===== src/rtl/l1_l2_port_arbiter.sv =====
`default_nettype none
// ============================================================================
//  Module      : l1_l2_port_arbiter
//  Description : N-channel arbiter between the L1 miss controllers and the
//                single L1->L2 comm buffer. A registered grant FSM
//                (IDLE -> GRANT -> RELEASE -> IDLE) selects one owner,
//                either round-robin or fixed-priority (port 0 highest).
//                It muxes the owner's request onto the dn_* side and demuxes
//                the buffer responses back to the owner only. A sticky
//                watchdog flags grants held for MAX_HOLD cycles or more.
//  Ports       : clock_i / reset_i       clock, sync active-high reset
//                l1_*_i / l1_*_o         packed per-port requester side
//                dn_*_o / dn_*_i         comm-buffer side
//                grant_o                 registered one-hot owner
//                busy_o                  FSM is in GRANT
//                exception_o             sticky grant-hold watchdog flag
//  Revision    : 1.0 - initial release
// ============================================================================
module l1_l2_port_arbiter #(
    parameter int N_PORTS       = 2,
    parameter int ADDR_W        = 24,
    parameter int DATA_W        = 32,
    parameter int PRIORITY_MODE = 0,
    parameter int MAX_HOLD      = 1024
) (
    input  logic                       clock_i,
    input  logic                       reset_i,
    input  logic [N_PORTS-1:0]         l1_req_i,
    input  logic [N_PORTS-1:0]         l1_rw_i,
    input  logic [N_PORTS-1:0]         l1_write_i,
    input  logic [N_PORTS-1:0]         l1_read_i,
    input  logic [N_PORTS*ADDR_W-1:0]  l1_add_i,
    input  logic [N_PORTS*DATA_W-1:0]  l1_data_i,
    output logic [N_PORTS-1:0]         l1_ready_o,
    output logic [N_PORTS-1:0]         l1_write_ready_o,
    output logic [N_PORTS-1:0]         l1_read_ready_o,
    output logic [N_PORTS*DATA_W-1:0]  l1_data_o,
    output logic                       dn_req_o,
    output logic                       dn_rw_o,
    output logic                       dn_write_o,
    output logic                       dn_read_o,
    output logic [ADDR_W-1:0]          dn_add_o,
    output logic [DATA_W-1:0]          dn_data_o,
    input  logic                       dn_ready_i,
    input  logic                       dn_write_ready_i,
    input  logic                       dn_read_ready_i,
    input  logic [DATA_W-1:0]          dn_data_i,
    output logic [N_PORTS-1:0]         grant_o,
    output logic                       busy_o,
    output logic                       exception_o
);

    localparam int PTR_W  = (N_PORTS > 1) ? $clog2(N_PORTS) : 1;
    localparam int SUM_W  = PTR_W + 1;
    localparam int HOLD_W = (MAX_HOLD > 0) ? $clog2(MAX_HOLD + 1) : 1;

    localparam logic [1:0] S_IDLE    = 2'd0;
    localparam logic [1:0] S_GRANT   = 2'd1;
    localparam logic [1:0] S_RELEASE = 2'd2;

    localparam logic [HOLD_W-1:0] c_MAX_HOLD = HOLD_W'(MAX_HOLD);
    localparam logic [PTR_W-1:0]  c_LAST     = PTR_W'(N_PORTS - 1);
    localparam logic [SUM_W-1:0]  c_NPORTS   = SUM_W'(N_PORTS);

    logic [1:0]         r_state;
    logic [N_PORTS-1:0] r_grant;
    logic [PTR_W-1:0]   r_owner;
    logic [PTR_W-1:0]   r_ptr;
    logic [HOLD_W-1:0]  r_holdCnt;
    logic               r_exception;

    logic               w_found;
    logic [PTR_W-1:0]   w_winIdx;
    logic [PTR_W-1:0]   w_candIdx;
    logic [SUM_W-1:0]   w_sum;
    logic               w_active;
    logic [HOLD_W-1:0]  w_holdInc;

    // Winner search: walk N_PORTS candidates starting at the RR pointer
    // (wrapping by a single subtract), or from port 0 in priority mode.
    always_comb begin
        w_found   = 1'b0;
        w_winIdx  = '0;
        w_candIdx = '0;
        w_sum     = '0;
        for (int i = 0; i < N_PORTS; i++) begin
            if (PRIORITY_MODE == 1) begin
                w_candIdx = PTR_W'(i);
            end else begin
                w_sum = {1'b0, r_ptr} + SUM_W'(i);
                if (w_sum >= c_NPORTS) begin
                    w_sum = w_sum - c_NPORTS;
                end
                w_candIdx = w_sum[PTR_W-1:0];
            end
            if (!w_found && l1_req_i[w_candIdx]) begin
                w_found  = 1'b1;
                w_winIdx = w_candIdx;
            end
        end
    end

    assign w_holdInc = r_holdCnt + 1'b1;

    always_ff @(posedge clock_i) begin
        if (reset_i) begin
            r_state     <= S_IDLE;
            r_grant     <= '0;
            r_owner     <= '0;
            r_ptr       <= '0;
            r_holdCnt   <= '0;
            r_exception <= 1'b0;
        end else begin
            case (r_state)
                S_IDLE: begin
                    if (w_found) begin
                        r_grant   <= N_PORTS'(1) << w_winIdx;
                        r_owner   <= w_winIdx;
                        r_holdCnt <= '0;
                        r_state   <= S_GRANT;
                    end
                end
                S_GRANT: begin
                    // Saturating hold counter; the flag latches on the edge
                    // the count first reaches MAX_HOLD and the grant stays.
                    if (r_holdCnt != c_MAX_HOLD) begin
                        r_holdCnt <= w_holdInc;
                        if (MAX_HOLD > 0 && w_holdInc == c_MAX_HOLD) begin
                            r_exception <= 1'b1;
                        end
                    end
                    if (!l1_req_i[r_owner]) begin
                        r_grant <= '0;
                        r_state <= S_RELEASE;
                        if (N_PORTS == 1 || r_owner == c_LAST) begin
                            r_ptr <= '0;
                        end else begin
                            r_ptr <= r_owner + 1'b1;
                        end
                    end
                end
                S_RELEASE: begin
                    r_state <= S_IDLE;
                end
                default: begin
                    r_state <= S_IDLE;
                end
            endcase
        end
    end

    // Reset also gates the muxes so the downstream request drops at once.
    assign w_active = (r_state == S_GRANT) && !reset_i;

    always_comb begin
        dn_req_o         = 1'b0;
        dn_rw_o          = 1'b0;
        dn_write_o       = 1'b0;
        dn_read_o        = 1'b0;
        dn_add_o         = '0;
        dn_data_o        = '0;
        l1_ready_o       = '0;
        l1_write_ready_o = '0;
        l1_read_ready_o  = '0;
        l1_data_o        = '0;
        if (w_active) begin
            dn_req_o   = l1_req_i[r_owner];
            dn_rw_o    = l1_rw_i[r_owner];
            dn_write_o = l1_write_i[r_owner];
            dn_read_o  = l1_read_i[r_owner];
            dn_add_o   = l1_add_i[r_owner*ADDR_W +: ADDR_W];
            dn_data_o  = l1_data_i[r_owner*DATA_W +: DATA_W];
            l1_ready_o[r_owner]       = dn_ready_i;
            l1_write_ready_o[r_owner] = dn_write_ready_i;
            l1_read_ready_o[r_owner]  = dn_read_ready_i;
            l1_data_o[r_owner*DATA_W +: DATA_W] = dn_data_i;
        end
    end

    assign grant_o     = r_grant;
    assign busy_o      = (r_state == S_GRANT);
    assign exception_o = r_exception;

endmodule
`default_nettype wire


===== config.mk =====
export PLATFORM = ihp-sg13g2
export DESIGN_NAME = l1_l2_port_arbiter
export DESIGN_NICKNAME = d
export VERILOG_FILES = /design/src/rtl/l1_l2_port_arbiter.sv
export SDC_FILE = /design/constraint.sdc
export NUM_CORES = 1
export LEC_CHECK = 0
export BUFFER_PORTS_ARGS = -buffer_cell sg13g2_buf_1
export CORE_MARGIN = 25
export CORE_UTILIZATION = 38
export CTS_CLUSTER_DIAMETER = 80
export DETAILED_ROUTE_END_ITERATION = 10
export MAX_ROUTING_LAYER = Metal4
export PLACE_DENSITY = 0.93
export SYNTH_ARGS = -nofsm -noshare
export SYNTH_HDL_FRONTEND = slang
export SYNTH_SLANG_ARGS = --single-unit

===== constraint.sdc =====
create_clock -name clock_i -period 2.04 [get_ports clock_i]
set_input_delay 0.612 -clock clock_i [delete_from_list [all_inputs] [get_ports clock_i]]
set_output_delay 0.612 -clock clock_i [all_outputs]
set_load 0.01 [all_outputs]

==> summary.txt, run 1 <==
Placement-stage cell area: 6581 um2
DRT Metal2 WL: 11220 um
Row count: 27
Metal3 routed WL: 7699 um
Status: completed
WL/cell: 27.05 um
Worst R2R Start: r_holdCnt[1]
# port buffers: 290
CTS root buffer: buf_4
Vias per std cell: 5.059
Pin count of the biggest net entering global routing: 9
Worst Skew: 0.003345 ns
Initial Util: 39.33%
Synth top area cells: dfrbpq_1 21%, and2_1 16%, a21oi_1 16%
Max-cap violation count: 0
Clk pin slew, worst setup/hold paths: 0.04 ns
Util after Layout: 62.61%
CTS tree: done
Crit. Startpoint: reset_i
GR Overflow Total: 0
Final instance area: 6686 um2
Nets@finish: 882
Mapped Cells: 390
Post-route ant nets: 0
Worst Path Arrival: 1.36 ns
Max_slew headroom: 82.98%
Worst setup path class: in2out
CP max stage cell: buf_8
Boundary Pins: 291
Final Hold Vio Count: 0
Initial drt markers: 287
Largest stage delay on the critical path: 0.11 ns
Die width: 155.1 um
Top-count cell post-synth: and2_1
Wire length on Metal4: 691 um
Vias in the first global route: 3490
Number of diodes: 0
Ys flop type: dfrbpq_1
Worst skew pair latency: 0.19 ns
# H-tree levels: 2
Die area: 24070 um2
Worst path cell trace: buf_2 > inv_4 > nand2_1 > buf_4 > nor2_2 > buf_8 > buf_1 > and2_1 > buf_1
Max Slew Vio Count: 0
Hold Crit Start: exception_o
DRC: 0
Mapped Area: 4200 um2
Cell Pwr Density: 169.5 nW/um2
Max VDD drop: 0.002934 V
Final critical-path required period: 1.976 ns
GPL Wtd Cong: 0.8250
Routed WL: 19610 um
Crit share post-route: 96.86%
Share of layout cells above drive strength 1: 3.172%
Synth top cells by count: 74 x and2_1, 72 x a21oi_1, 69 x nor2_1
Final setup viols: 0
Syn-to-layout area delta: 59.18%
Register bit total from synthesis: 18
Max Root-Sink Buffers: 2
CP Max Fanout: 8
Buf+Inv Stages, Crit Path: 6
Synth Warn #: 1
Area leader, netlist: dfrbpq_1
Least-Margin Pin Slew: 0.4268 ns
CP top delay family: buffers and inverters
Vias: 3668
Register area share after synthesis: 20.99%
Max-fanout violation count: 0
Clock buffer count from CTS: 5
Most used cell, CP: buf_1
Nature of the critical path startpoint: primary input
Total track usage: 14.71%
Syn Area/Cell: 10.77 um2
Leakage Power: 283.3 nW
Worst hold path class: reg2reg
Clk sink count: 18
Worst path required time: 1.43 ns
First-pass GRT wire length: 27360 um
Tapcells: 0
Distinct cells, synth: 29
DR pass1 iterations: 4
DPL Wire Length: 17970 um
Share of the synthesized area in the top cell type: 20.99%
Core area: 10680 um2
CP Capture Type: output port
Fmax: 506.1 MHz
Die extent in y: 155.1 um
Initial antenna violation count: 0
[tightest hold or removal path: cells and delay by family, from the launching register on]
| family | cells | cell delay (ns) |
|---|---|---|
| buffers and inverters | 1 | 0.03 |
| flip-flops | 1 | 0.18 |
| AO/OA/AOI/OAI | 1 | 0.05 |
[state kept, by name (all words and copies together) (netlist names)]
register	flops
r_state	2
r_owner	1
exception_o	1
grant_o	2
r_ptr	1
r_holdCnt	11
[placed cells by master, fill, tap and decap left out]
| cell | n |
|---|---|
| nor2_1 | 69 |
| xnor2_1 | 3 |
| dfrbpq_1 | 18 |
| nand2_1 | 9 |
| and4_1 | 2 |
| inv_2 | 1 |
| inv_1 | 9 |
| nor2_2 | 1 |
| nor3_1 | 2 |
| buf_1 | 331 |
| o21ai_1 | 11 |
| inv_4 | 1 |
| nand3_1 | 7 |
| tiehi | 18 |
| xor2_1 | 2 |
| a21oi_1 | 72 |
| mux2_1 | 3 |
| buf_2 | 6 |
| buf_4 | 8 |
| nor4_2 | 1 |
| and2_1 | 73 |
| nor2b_1 | 60 |
| or3_1 | 2 |
| nand2b_2 | 1 |
| nand2b_1 | 1 |
| nor4_1 | 4 |
| or2_1 | 3 |
| nand4_1 | 2 |
| and2_2 | 1 |
| buf_8 | 3 |
| or4_1 | 1 |
[logic make-up (layout without fill, tap and decap cells)]
group           Yosys count  after routing  share of synthesized area [%]
compound gates           83             83                          17.93
other cells               1             18                         0.1728
simple gates            239            239                          49.42
xor+xnor                  5              5                          1.728
flops                    18             18                          20.99
buf+inv                  41            359                          8.467
mux                       3              3                          1.296
[metrics by stage]
stage | worst slack, ns | cells | setup TNS [ns] | total power, mW | hold slack (ns)
after global routing | -0.005886 | 725 | -0.01870 | 1.204 | 0.3176
after CTS | 0.01468 | 724 | 0 | 1.135 | 0.3000
after global placement | 0.06132 | 717 | 0 | 0.9418 | 0.2785
final | 0.06412 | 725 | 0 | 1.133 | 0.2935
after floorplan | 0.1539 | 407 | 0 | 0.7557 | 0.2846
after detailed placement | 0.02277 | 717 | 0 | 0.9604 | 0.2887
[area by class of cell]
type | instances | area, um2
flip-flops and latches | 18 | 881.8
repair buffers | 343 | 2571
multi-input cells | 330 | 2963
inverters | 9 | 56.25
clock inverters | 2 | 10.89
clock buffers | 5 | 72.58
tie cells | 18 | 130.6
fillers | 604 | 3993
[timing repair]
| item | in CTS | in global routing |
|---|---|---|
| setup endpoints to repair | 0 | 85 |
| setup buffers | 0 | 1 |
| resized for setup | 0 | 6 |
| hold buffers | 0 | 0 |
[worst paths after layout]
check,to,slack [ns],cells after the start
worst max-delay path,l1_data_o[4],0.06,9
worst max register to register,r_holdCnt[10],0.74,4
worst min-delay path,exception_o,0.29,2
worst min register to register,exception_o,0.29,2
[metal layers]
layer | vias to the layer above | GRT usage (%) | part of all wire, %
Metal5 | - | - | 0
Metal4 | 0 | 0.2098 | 3.5
Metal3 | 141 | 14.73 | 39
Metal2 | 1602 | 29.18 | 57
Metal1 | 1925 | - | -
[power breakdown]
part	switching (mW)	internal, mW
clock	0.0787	0.0928
combinational	0.256	0.199
sequential	0.0101	0.497
total	0.344	0.788
Note: power is estimated with default switching activity, not from simulation.
==> run 2, diff against run 1 <==
- CORE_ASPECT_RATIO: not set -> 1.4
==> run 2 against run 1 <==
Compared with the run above:
- combinational power fell by 0.9%
- via count shrank 0.38%
- clock skew grew 0.0022 ns
- wire length fell by 0.41%
- largest power group unchanged
==> summary.txt, run 2 (same netlist as run 1, synthesis figures left out) <==
Largest Register: r_holdCnt (unchanged)
Max VDD drop: 0.001240 V (was 0.002934 V)
Clk pin slew, worst setup/hold paths: 0.04 ns (about the same)
Hold Path End: exception_o (unchanged)
# port buffers: 290 (unchanged)
Total design power: 1.134 mW (was 1.133 mW)
Die width: 138.9 um (was 155.1 um)
Metal3 routed WL: 8925 um (was 7699 um)
Vias per std cell: 5.040 (was 5.059)
Crit share post-route: 96.77% (was 96.86%)
Boundary Pins: 291 (unchanged)
Hold Crit Start: exception_o (unchanged)
Worst Path Arrival: 1.36 ns (about the same)
Worst setup path class: in2out (unchanged)
Number of diodes: 0 (unchanged)
Initial drt markers: 273 (was 287)
DR pass1 iterations: 4 (unchanged)
Number of flip-flops in the largest register: 11 (unchanged)
Initial antenna violation count: 0 (unchanged)
CTS tree: done (unchanged)
Top layer in use: Metal4 (unchanged)
DPL Wire Length: 18060 um (was 17970 um)
Worst R2R Start: r_holdCnt[1] (unchanged)
Worst skew pair latency: 0.19 ns (about the same)
Vias: 3654 (was 3668)
Max Root-Sink Buffers: 2 (unchanged)
Net Switching: 0.3489 mW (was 0.3445 mW)
Placement-stage cell area: 6563 um2 (was 6581 um2)
Max-cap violation count: 0 (unchanged)
Final instance area: 6664 um2 (was 6686 um2)
CP Capture Type: output port (unchanged)
Syn-to-layout area delta: 58.66% (was 59.18%)
P_int: 0.7853 mW (was 0.7885 mW)
Leakage Power: 284.5 nW (was 283.3 nW)
Total track usage: 14.43% (was 14.71%)
Die area: 24220 um2 (was 24070 um2)
GR Overflow Total: 0 (unchanged)
Final setup viols: 0 (unchanged)
DRC: 0 (unchanged)
Initial Util: 39.32% (was 39.33%)
Clk sink count: 18 (unchanged)
Worst hold path class: reg2reg (unchanged)
Worst path required time: 1.43 ns (about the same)
Least-Margin Pin Slew: 0.3892 ns (was 0.4268 ns)
Final critical-path required period: 1.974 ns (was 1.976 ns)
Fmax: 506.6 MHz (was 506.1 MHz)
Commonest cells after routing, fill and taps aside: 333 x buf_1, 73 x and2_1, 72 x a21oi_1 (was 331 x buf_1, 73 x and2_1, 72 x a21oi_1)
Power share of the combinational group: 39.8% (was 40.1%)
Worst Skew: 0.005511 ns (was 0.003345 ns)
Share of layout cells above drive strength 1: 2.897% (was 3.172%)
Switch share: 30.75% (was 30.40%)
Cells on Worst Hold Path: 2 (unchanged)
Reg2reg end: r_holdCnt[9] (was r_holdCnt[10])
DRT Metal2 WL: 9905 um (was 11220 um)
Max_slew headroom: 84.48% (was 82.98%)
Max Slew Vio Count: 0 (unchanged)
CTS root buffer: buf_4 (unchanged)
Max-fanout violation count: 0 (unchanged)
Row count: 32 (was 27)
Die extent in y: 174.4 um (was 155.1 um)
Routed WL: 19530 um (was 19610 um)
Core area: 10680 um2 (about the same)
Flop pwr share: 44.6% (was 44.7%)
Nature of the critical path startpoint: primary input (unchanged)
Tapcells: 0 (unchanged)
GPL Wtd Cong: 0.8460 (was 0.8250)
Status: completed (unchanged)
Cell Pwr Density: 170.2 nW/um2 (was 169.5 nW/um2)
Clock buffer count from CTS: 5 (unchanged)
# H-tree levels: 2 (unchanged)
Clock Power Share: 15.6% (was 15.2%)
Most common cell after layout, fill and taps aside: buf_1 (unchanged)
Final Hold Vio Count: 0 (unchanged)
Pin count of the biggest net entering global routing: 9 (unchanged)
Vias in the first global route: 3464 (was 3490)
Wire length on Metal4: 698 um (was 691 um)
WL/cell: 26.94 um (was 27.05 um)
Reg2Reg Setup Slack: 0.78 ns (was 0.74 ns)
Final setup TNS: 0 ns (unchanged)
First-pass GRT wire length: 27350 um (was 27360 um)
Post-route ant nets: 0 (unchanged)
CP Max Fanout: 6 (was 8)
Nets@finish: 882 (unchanged)
Depth of the worst register-to-register path: 4 (unchanged)
Util after Layout: 62.38% (was 62.61%)
==> run 2: cell type report <==
type                       count  area, um2
fill                         599       4019
multi-input combinational    330       2961
timing repair buffer         343       2551
sequential                    18      881.8
tie                           18      130.6
clock buffer                   5      72.58
inverter                       9      56.25
clock inverter                 2      10.89
==> run 2: worst max-delay path by stage <==
stage	from	to	slack [ns]
after global placement	reset_i	l1_data_o[7]	0.06
after global routing	reset_i	l1_data_o[13]	-0.01
after floorplan	reset_i	l1_data_o[10]	0.15
after detailed placement	reset_i	l1_data_o[40]	0.01
final	reset_i	l1_data_o[13]	0.07
after CTS	reset_i	dn_add_o[23]	0.01
==> run 2: stage by stage <==
| stage | std cells | hold slack (ns) | worst slack [ns] |
|---|---|---|---|
| global placement | 717 | 0.2788 | 0.06379 |
| finish | 725 | 0.3090 | 0.06590 |
| global route | 725 | 0.3249 | -0.01278 |
| CTS | 724 | 0.3072 | 0.009651 |
| detailed placement | 717 | 0.2954 | 0.01452 |
| floorplan | 407 | 0.2846 | 0.1539 |
==> run 2: timing repair <==
item | in CTS | in global routing
hold buffers | 0 | 0
setup buffers | 0 | 1
gates resized for setup | 0 | 5
endpoints found under the setup margin | 0 | 41
==> run 2: worst max-delay path, cell delays in order <==
cell	delay (ns)
buf_1	0.10
inv_4	0.04
nand2_2	0.06
nor2_2	0.14
buf_8	0.12
buf_1	0.09
and2_1	0.10
buf_1	0.11
==> run 2: power groups by stage <==
stage | registers (mW) | logic, mW | clock network [mW]
2_1_floorplan | 0.508 | 0.248 | 0
3_3_place_gp | 0.511 | 0.432 | 0
3_5_place_dp | 0.512 | 0.446 | 0
4_1_cts | 0.506 | 0.449 | 0.183
5_1_grt | 0.508 | 0.501 | 0.198
6_report | 0.506 | 0.451 | 0.177
==> run 2: metal layers <==
metal,global-route usage [%],vias up
Metal1,-,1923
Metal2,25.98,1603
Metal3,16.59,128
Metal4,0.09285,0
Metal5,-,-
==> run 3, diff against run 2 <==
- CORE_UTILIZATION: 38 -> 39
- CTS_BUF_LIST: not set -> sg13g2_buf_4 sg13g2_buf_8
- PLACE_DENSITY: 0.93 -> 0.95
- SLEW_MARGIN: not set -> 10
==> run 3 against run 2 <==
Compared with the run above:
- non-clock buffer count is 3 higher
- core utilization is 1.4 points higher
- final cell count is 0.41% higher
- die area is 1.7% lower
- critical path type unchanged
- clock power hardly changed
- highest routed layer unchanged
- sequential cell count stayed put
- via count is 2.2% higher
- clock skew hardly changed
- register-to-register slack worse by 0.06 ns
- global-route usage is 0.32 points higher
- wire length is 0.83% higher
==> summary.txt, run 3 (same netlist as run 1, synthesis figures left out) <==
Core area: 10510 um2 (was 10680 um2)
Vias in the first global route: 3596 (was 3464)
P_int: 0.7894 mW (was 0.7853 mW)
Worst path required time: 1.43 ns (about the same)
CP Capture Type: output port (unchanged)
Hold Crit Start: exception_o (unchanged)
Max Root-Sink Buffers: 2 (unchanged)
Filler Cells Inserted: 562 (was 599)
Worst hold path class: reg2reg (unchanged)
Reg2Reg Setup Slack: 0.72 ns (was 0.78 ns)
GR Overflow Total: 0 (unchanged)
Tapcells: 0 (unchanged)
Placed cells: 720 (was 717)
Max Slew Vio Count: 0 (unchanged)
Commonest cells after routing, fill and taps aside: 327 x buf_1, 74 x and2_1, 72 x a21oi_1 (was 333 x buf_1, 73 x and2_1, 72 x a21oi_1)
Clk pin slew, worst setup/hold paths: 0.04 ns (about the same)
Initial antenna violation count: 0 (unchanged)
Crit share post-route: 97.71% (was 96.77%)
Clock Power Share: 15.4% (was 15.6%)
Status: completed (unchanged)
Non-Filler Instances: 728 (was 725)
Hold Buf Count CTS: 0 (unchanged)
Worst setup path class: in2out (unchanged)
Largest Register: r_holdCnt (unchanged)
Number of diodes: 0 (unchanged)
Flop pwr share: 44.3% (was 44.6%)
Area of the multi-input gates: 2965 um2 (was 2961 um2)
Routed WL: 19690 um (was 19530 um)
DRT Metal2 WL: 10810 um (was 9905 um)
Total track usage: 14.75% (was 14.43%)
Power share of the combinational group: 40.2% (was 39.8%)
Final critical-path required period: 1.993 ns (was 1.974 ns)
Largest stage delay on the critical path: 0.11 ns (was 0.14 ns)
DPL Wire Length: 18070 um (was 18060 um)
Share of layout cells above drive strength 1: 4.121% (was 2.897%)
Final setup viols: 0 (unchanged)
Max-fanout violation count: 0 (unchanged)
Metal3 routed WL: 8166 um (was 8925 um)
WL/cell: 27.05 um (was 26.94 um)
Max VDD drop: 0.001865 V (was 0.001240 V)
Initial drt markers: 229 (was 273)
CP max stage cell: and2_1 (was nor2_2)
Clk sink count: 18 (unchanged)
Worst path cell trace: buf_2 > inv_4 > nand2_2 > buf_8 > nor2_2 > buf_2 > buf_2 > and2_1 > buf_1 (was buf_1 > inv_4 > nand2_2 > nor2_2 > buf_8 > buf_1 > and2_1 > buf_1)
GPL Wtd Cong: 0.7919 (was 0.8460)
Hold Path End: exception_o (unchanged)
Leakage Power: 275.9 nW (was 284.5 nW)
Hold_ws: 0.3050 ns (was 0.3090 ns)
Fmax: 501.7 MHz (was 506.6 MHz)
Initial Util: 39.97% (was 39.32%)
Row count: 32 (unchanged)
First-pass GRT wire length: 27630 um (was 27350 um)
Vias: 3733 (was 3654)
Die extent in y: 172.8 um (was 174.4 um)
Vias per std cell: 5.128 (was 5.040)
Number of flip-flops in the largest register: 11 (unchanged)
Final Hold Vio Count: 0 (unchanged)
# port buffers: 290 (unchanged)
FF+latch area: 881.8 um2 (unchanged)
Die area: 23800 um2 (was 24220 um2)
CP Max Fanout: 6 (unchanged)
Reg2reg end: r_holdCnt[9] (unchanged)
DRC: 0 (unchanged)
Net Switching: 0.3517 mW (was 0.3489 mW)
Least-Margin Pin Slew: 0.4346 ns (was 0.3892 ns)
Util after Layout: 63.81% (was 62.38%)
Most used cell, CP: buf_2 (was buf_1)
Post-route ant nets: 0 (unchanged)
Nature of the critical path startpoint: primary input (unchanged)
Cells on Worst Hold Path: 2 (unchanged)
Final setup TNS: 0 ns (unchanged)
Clock buffer count from CTS: 5 (unchanged)
Cell Pwr Density: 170.2 nW/um2 (about the same)
Max-cap violation count: 0 (unchanged)
Die width: 137.7 um (was 138.9 um)
Most common cell after layout, fill and taps aside: buf_1 (unchanged)
CTS root buffer: buf_4 (unchanged)
Worst skew pair latency: 0.19 ns (about the same)
Worst Path Arrival: 1.38 ns (was 1.36 ns)
Pin count of the biggest net entering global routing: 9 (unchanged)
Wire length on Metal4: 711 um (was 698 um)
Worst R2R Start: r_holdCnt[1] (unchanged)
DR pass1 iterations: 4 (unchanged)
Max_slew headroom: 82.67% (was 84.48%)
Switch share: 30.82% (was 30.75%)
Nets@finish: 885 (was 882)
CTS tree: done (unchanged)
Depth of the worst register-to-register path: 4 (unchanged)
Boundary Pins: 291 (unchanged)
Worst Skew: 0.005944 ns (was 0.005511 ns)
Syn-to-layout area delta: 59.65% (was 58.66%)
# H-tree levels: 2 (unchanged)
==> run 3: cell count changes in the layout (fill, tap and decap cells not counted), sizes merged <==
cell | before | now
buf | 348 | 351
==> run 3: per-layer routing <==
layer / track usage (%) / vias to the layer above / part of all wire (%)
Metal3: 15.68 / 151 / 41
Metal4: 0.03935 / 0 / 3.6
Metal1: - / 1931 / -
Metal5: - / - / 0
Metal2: 28.20 / 1651 / 55
==> run 3: worst max path at each step <==
stage	endpoint	cells past startpoint	startpoint
floorplan	l1_data_o[10]	7	reset_i
global placement	dn_add_o[21]	8	reset_i
detailed placement	dn_data_o[10]	8	reset_i
CTS	l1_data_o[14]	9	reset_i
global route	l1_data_o[9]	9	reset_i
finish	l1_data_o[9]	9	reset_i
==> run 3: layout make-up <==
cell class                      count  share of cell area [%]
Inverter                            9                  0.8387
Sequential cell                    18                   13.15
Multi-Input combinational cell    330                   44.21
Clock buffer                        5                   1.082
Tie cell                           18                   1.948
Timing Repair Buffer              346                   38.61
Clock inverter                      2                  0.1623
==> run 3: power by group through the flow <==
| stage | clock network (mW) | logic [mW] | registers [mW] |
|---|---|---|---|
| after CTS | 0.181 | 0.452 | 0.506 |
| after global routing | 0.198 | 0.508 | 0.507 |
| after detailed placement | 0 | 0.447 | 0.511 |
| after floorplan | 0 | 0.248 | 0.508 |
| after global placement | 0 | 0.429 | 0.510 |
| final | 0.176 | 0.459 | 0.506 |
==> run 3: critical path, delay by kind of cell <==
family	cells	cell delay, ns
buffers and inverters	6	0.51
AND/OR/NAND/NOR	3	0.25
==> run 3: through the flow <==
| step | worst slack (ns) | total power [mW] | cell area [um2] |
|---|---|---|---|
| floorplan | 0.1539 | 0.7557 | 4324 |
| global placement | 0.03556 | 0.9391 | 6577 |
| detailed placement | 0.0001323 | 0.9587 | 6577 |
| CTS | 0.002149 | 1.139 | 6673 |
| global route | -0.01146 | 1.212 | 6706 |
| finish | 0.04666 | 1.141 | 6706 |
==> run 3: timing repair <==
action / CTS / global route
setup endpoints to repair: 4 / 83
setup buffers: 0 / 1
pin swaps: 0 / 2
gates resized for setup: 3 / 7
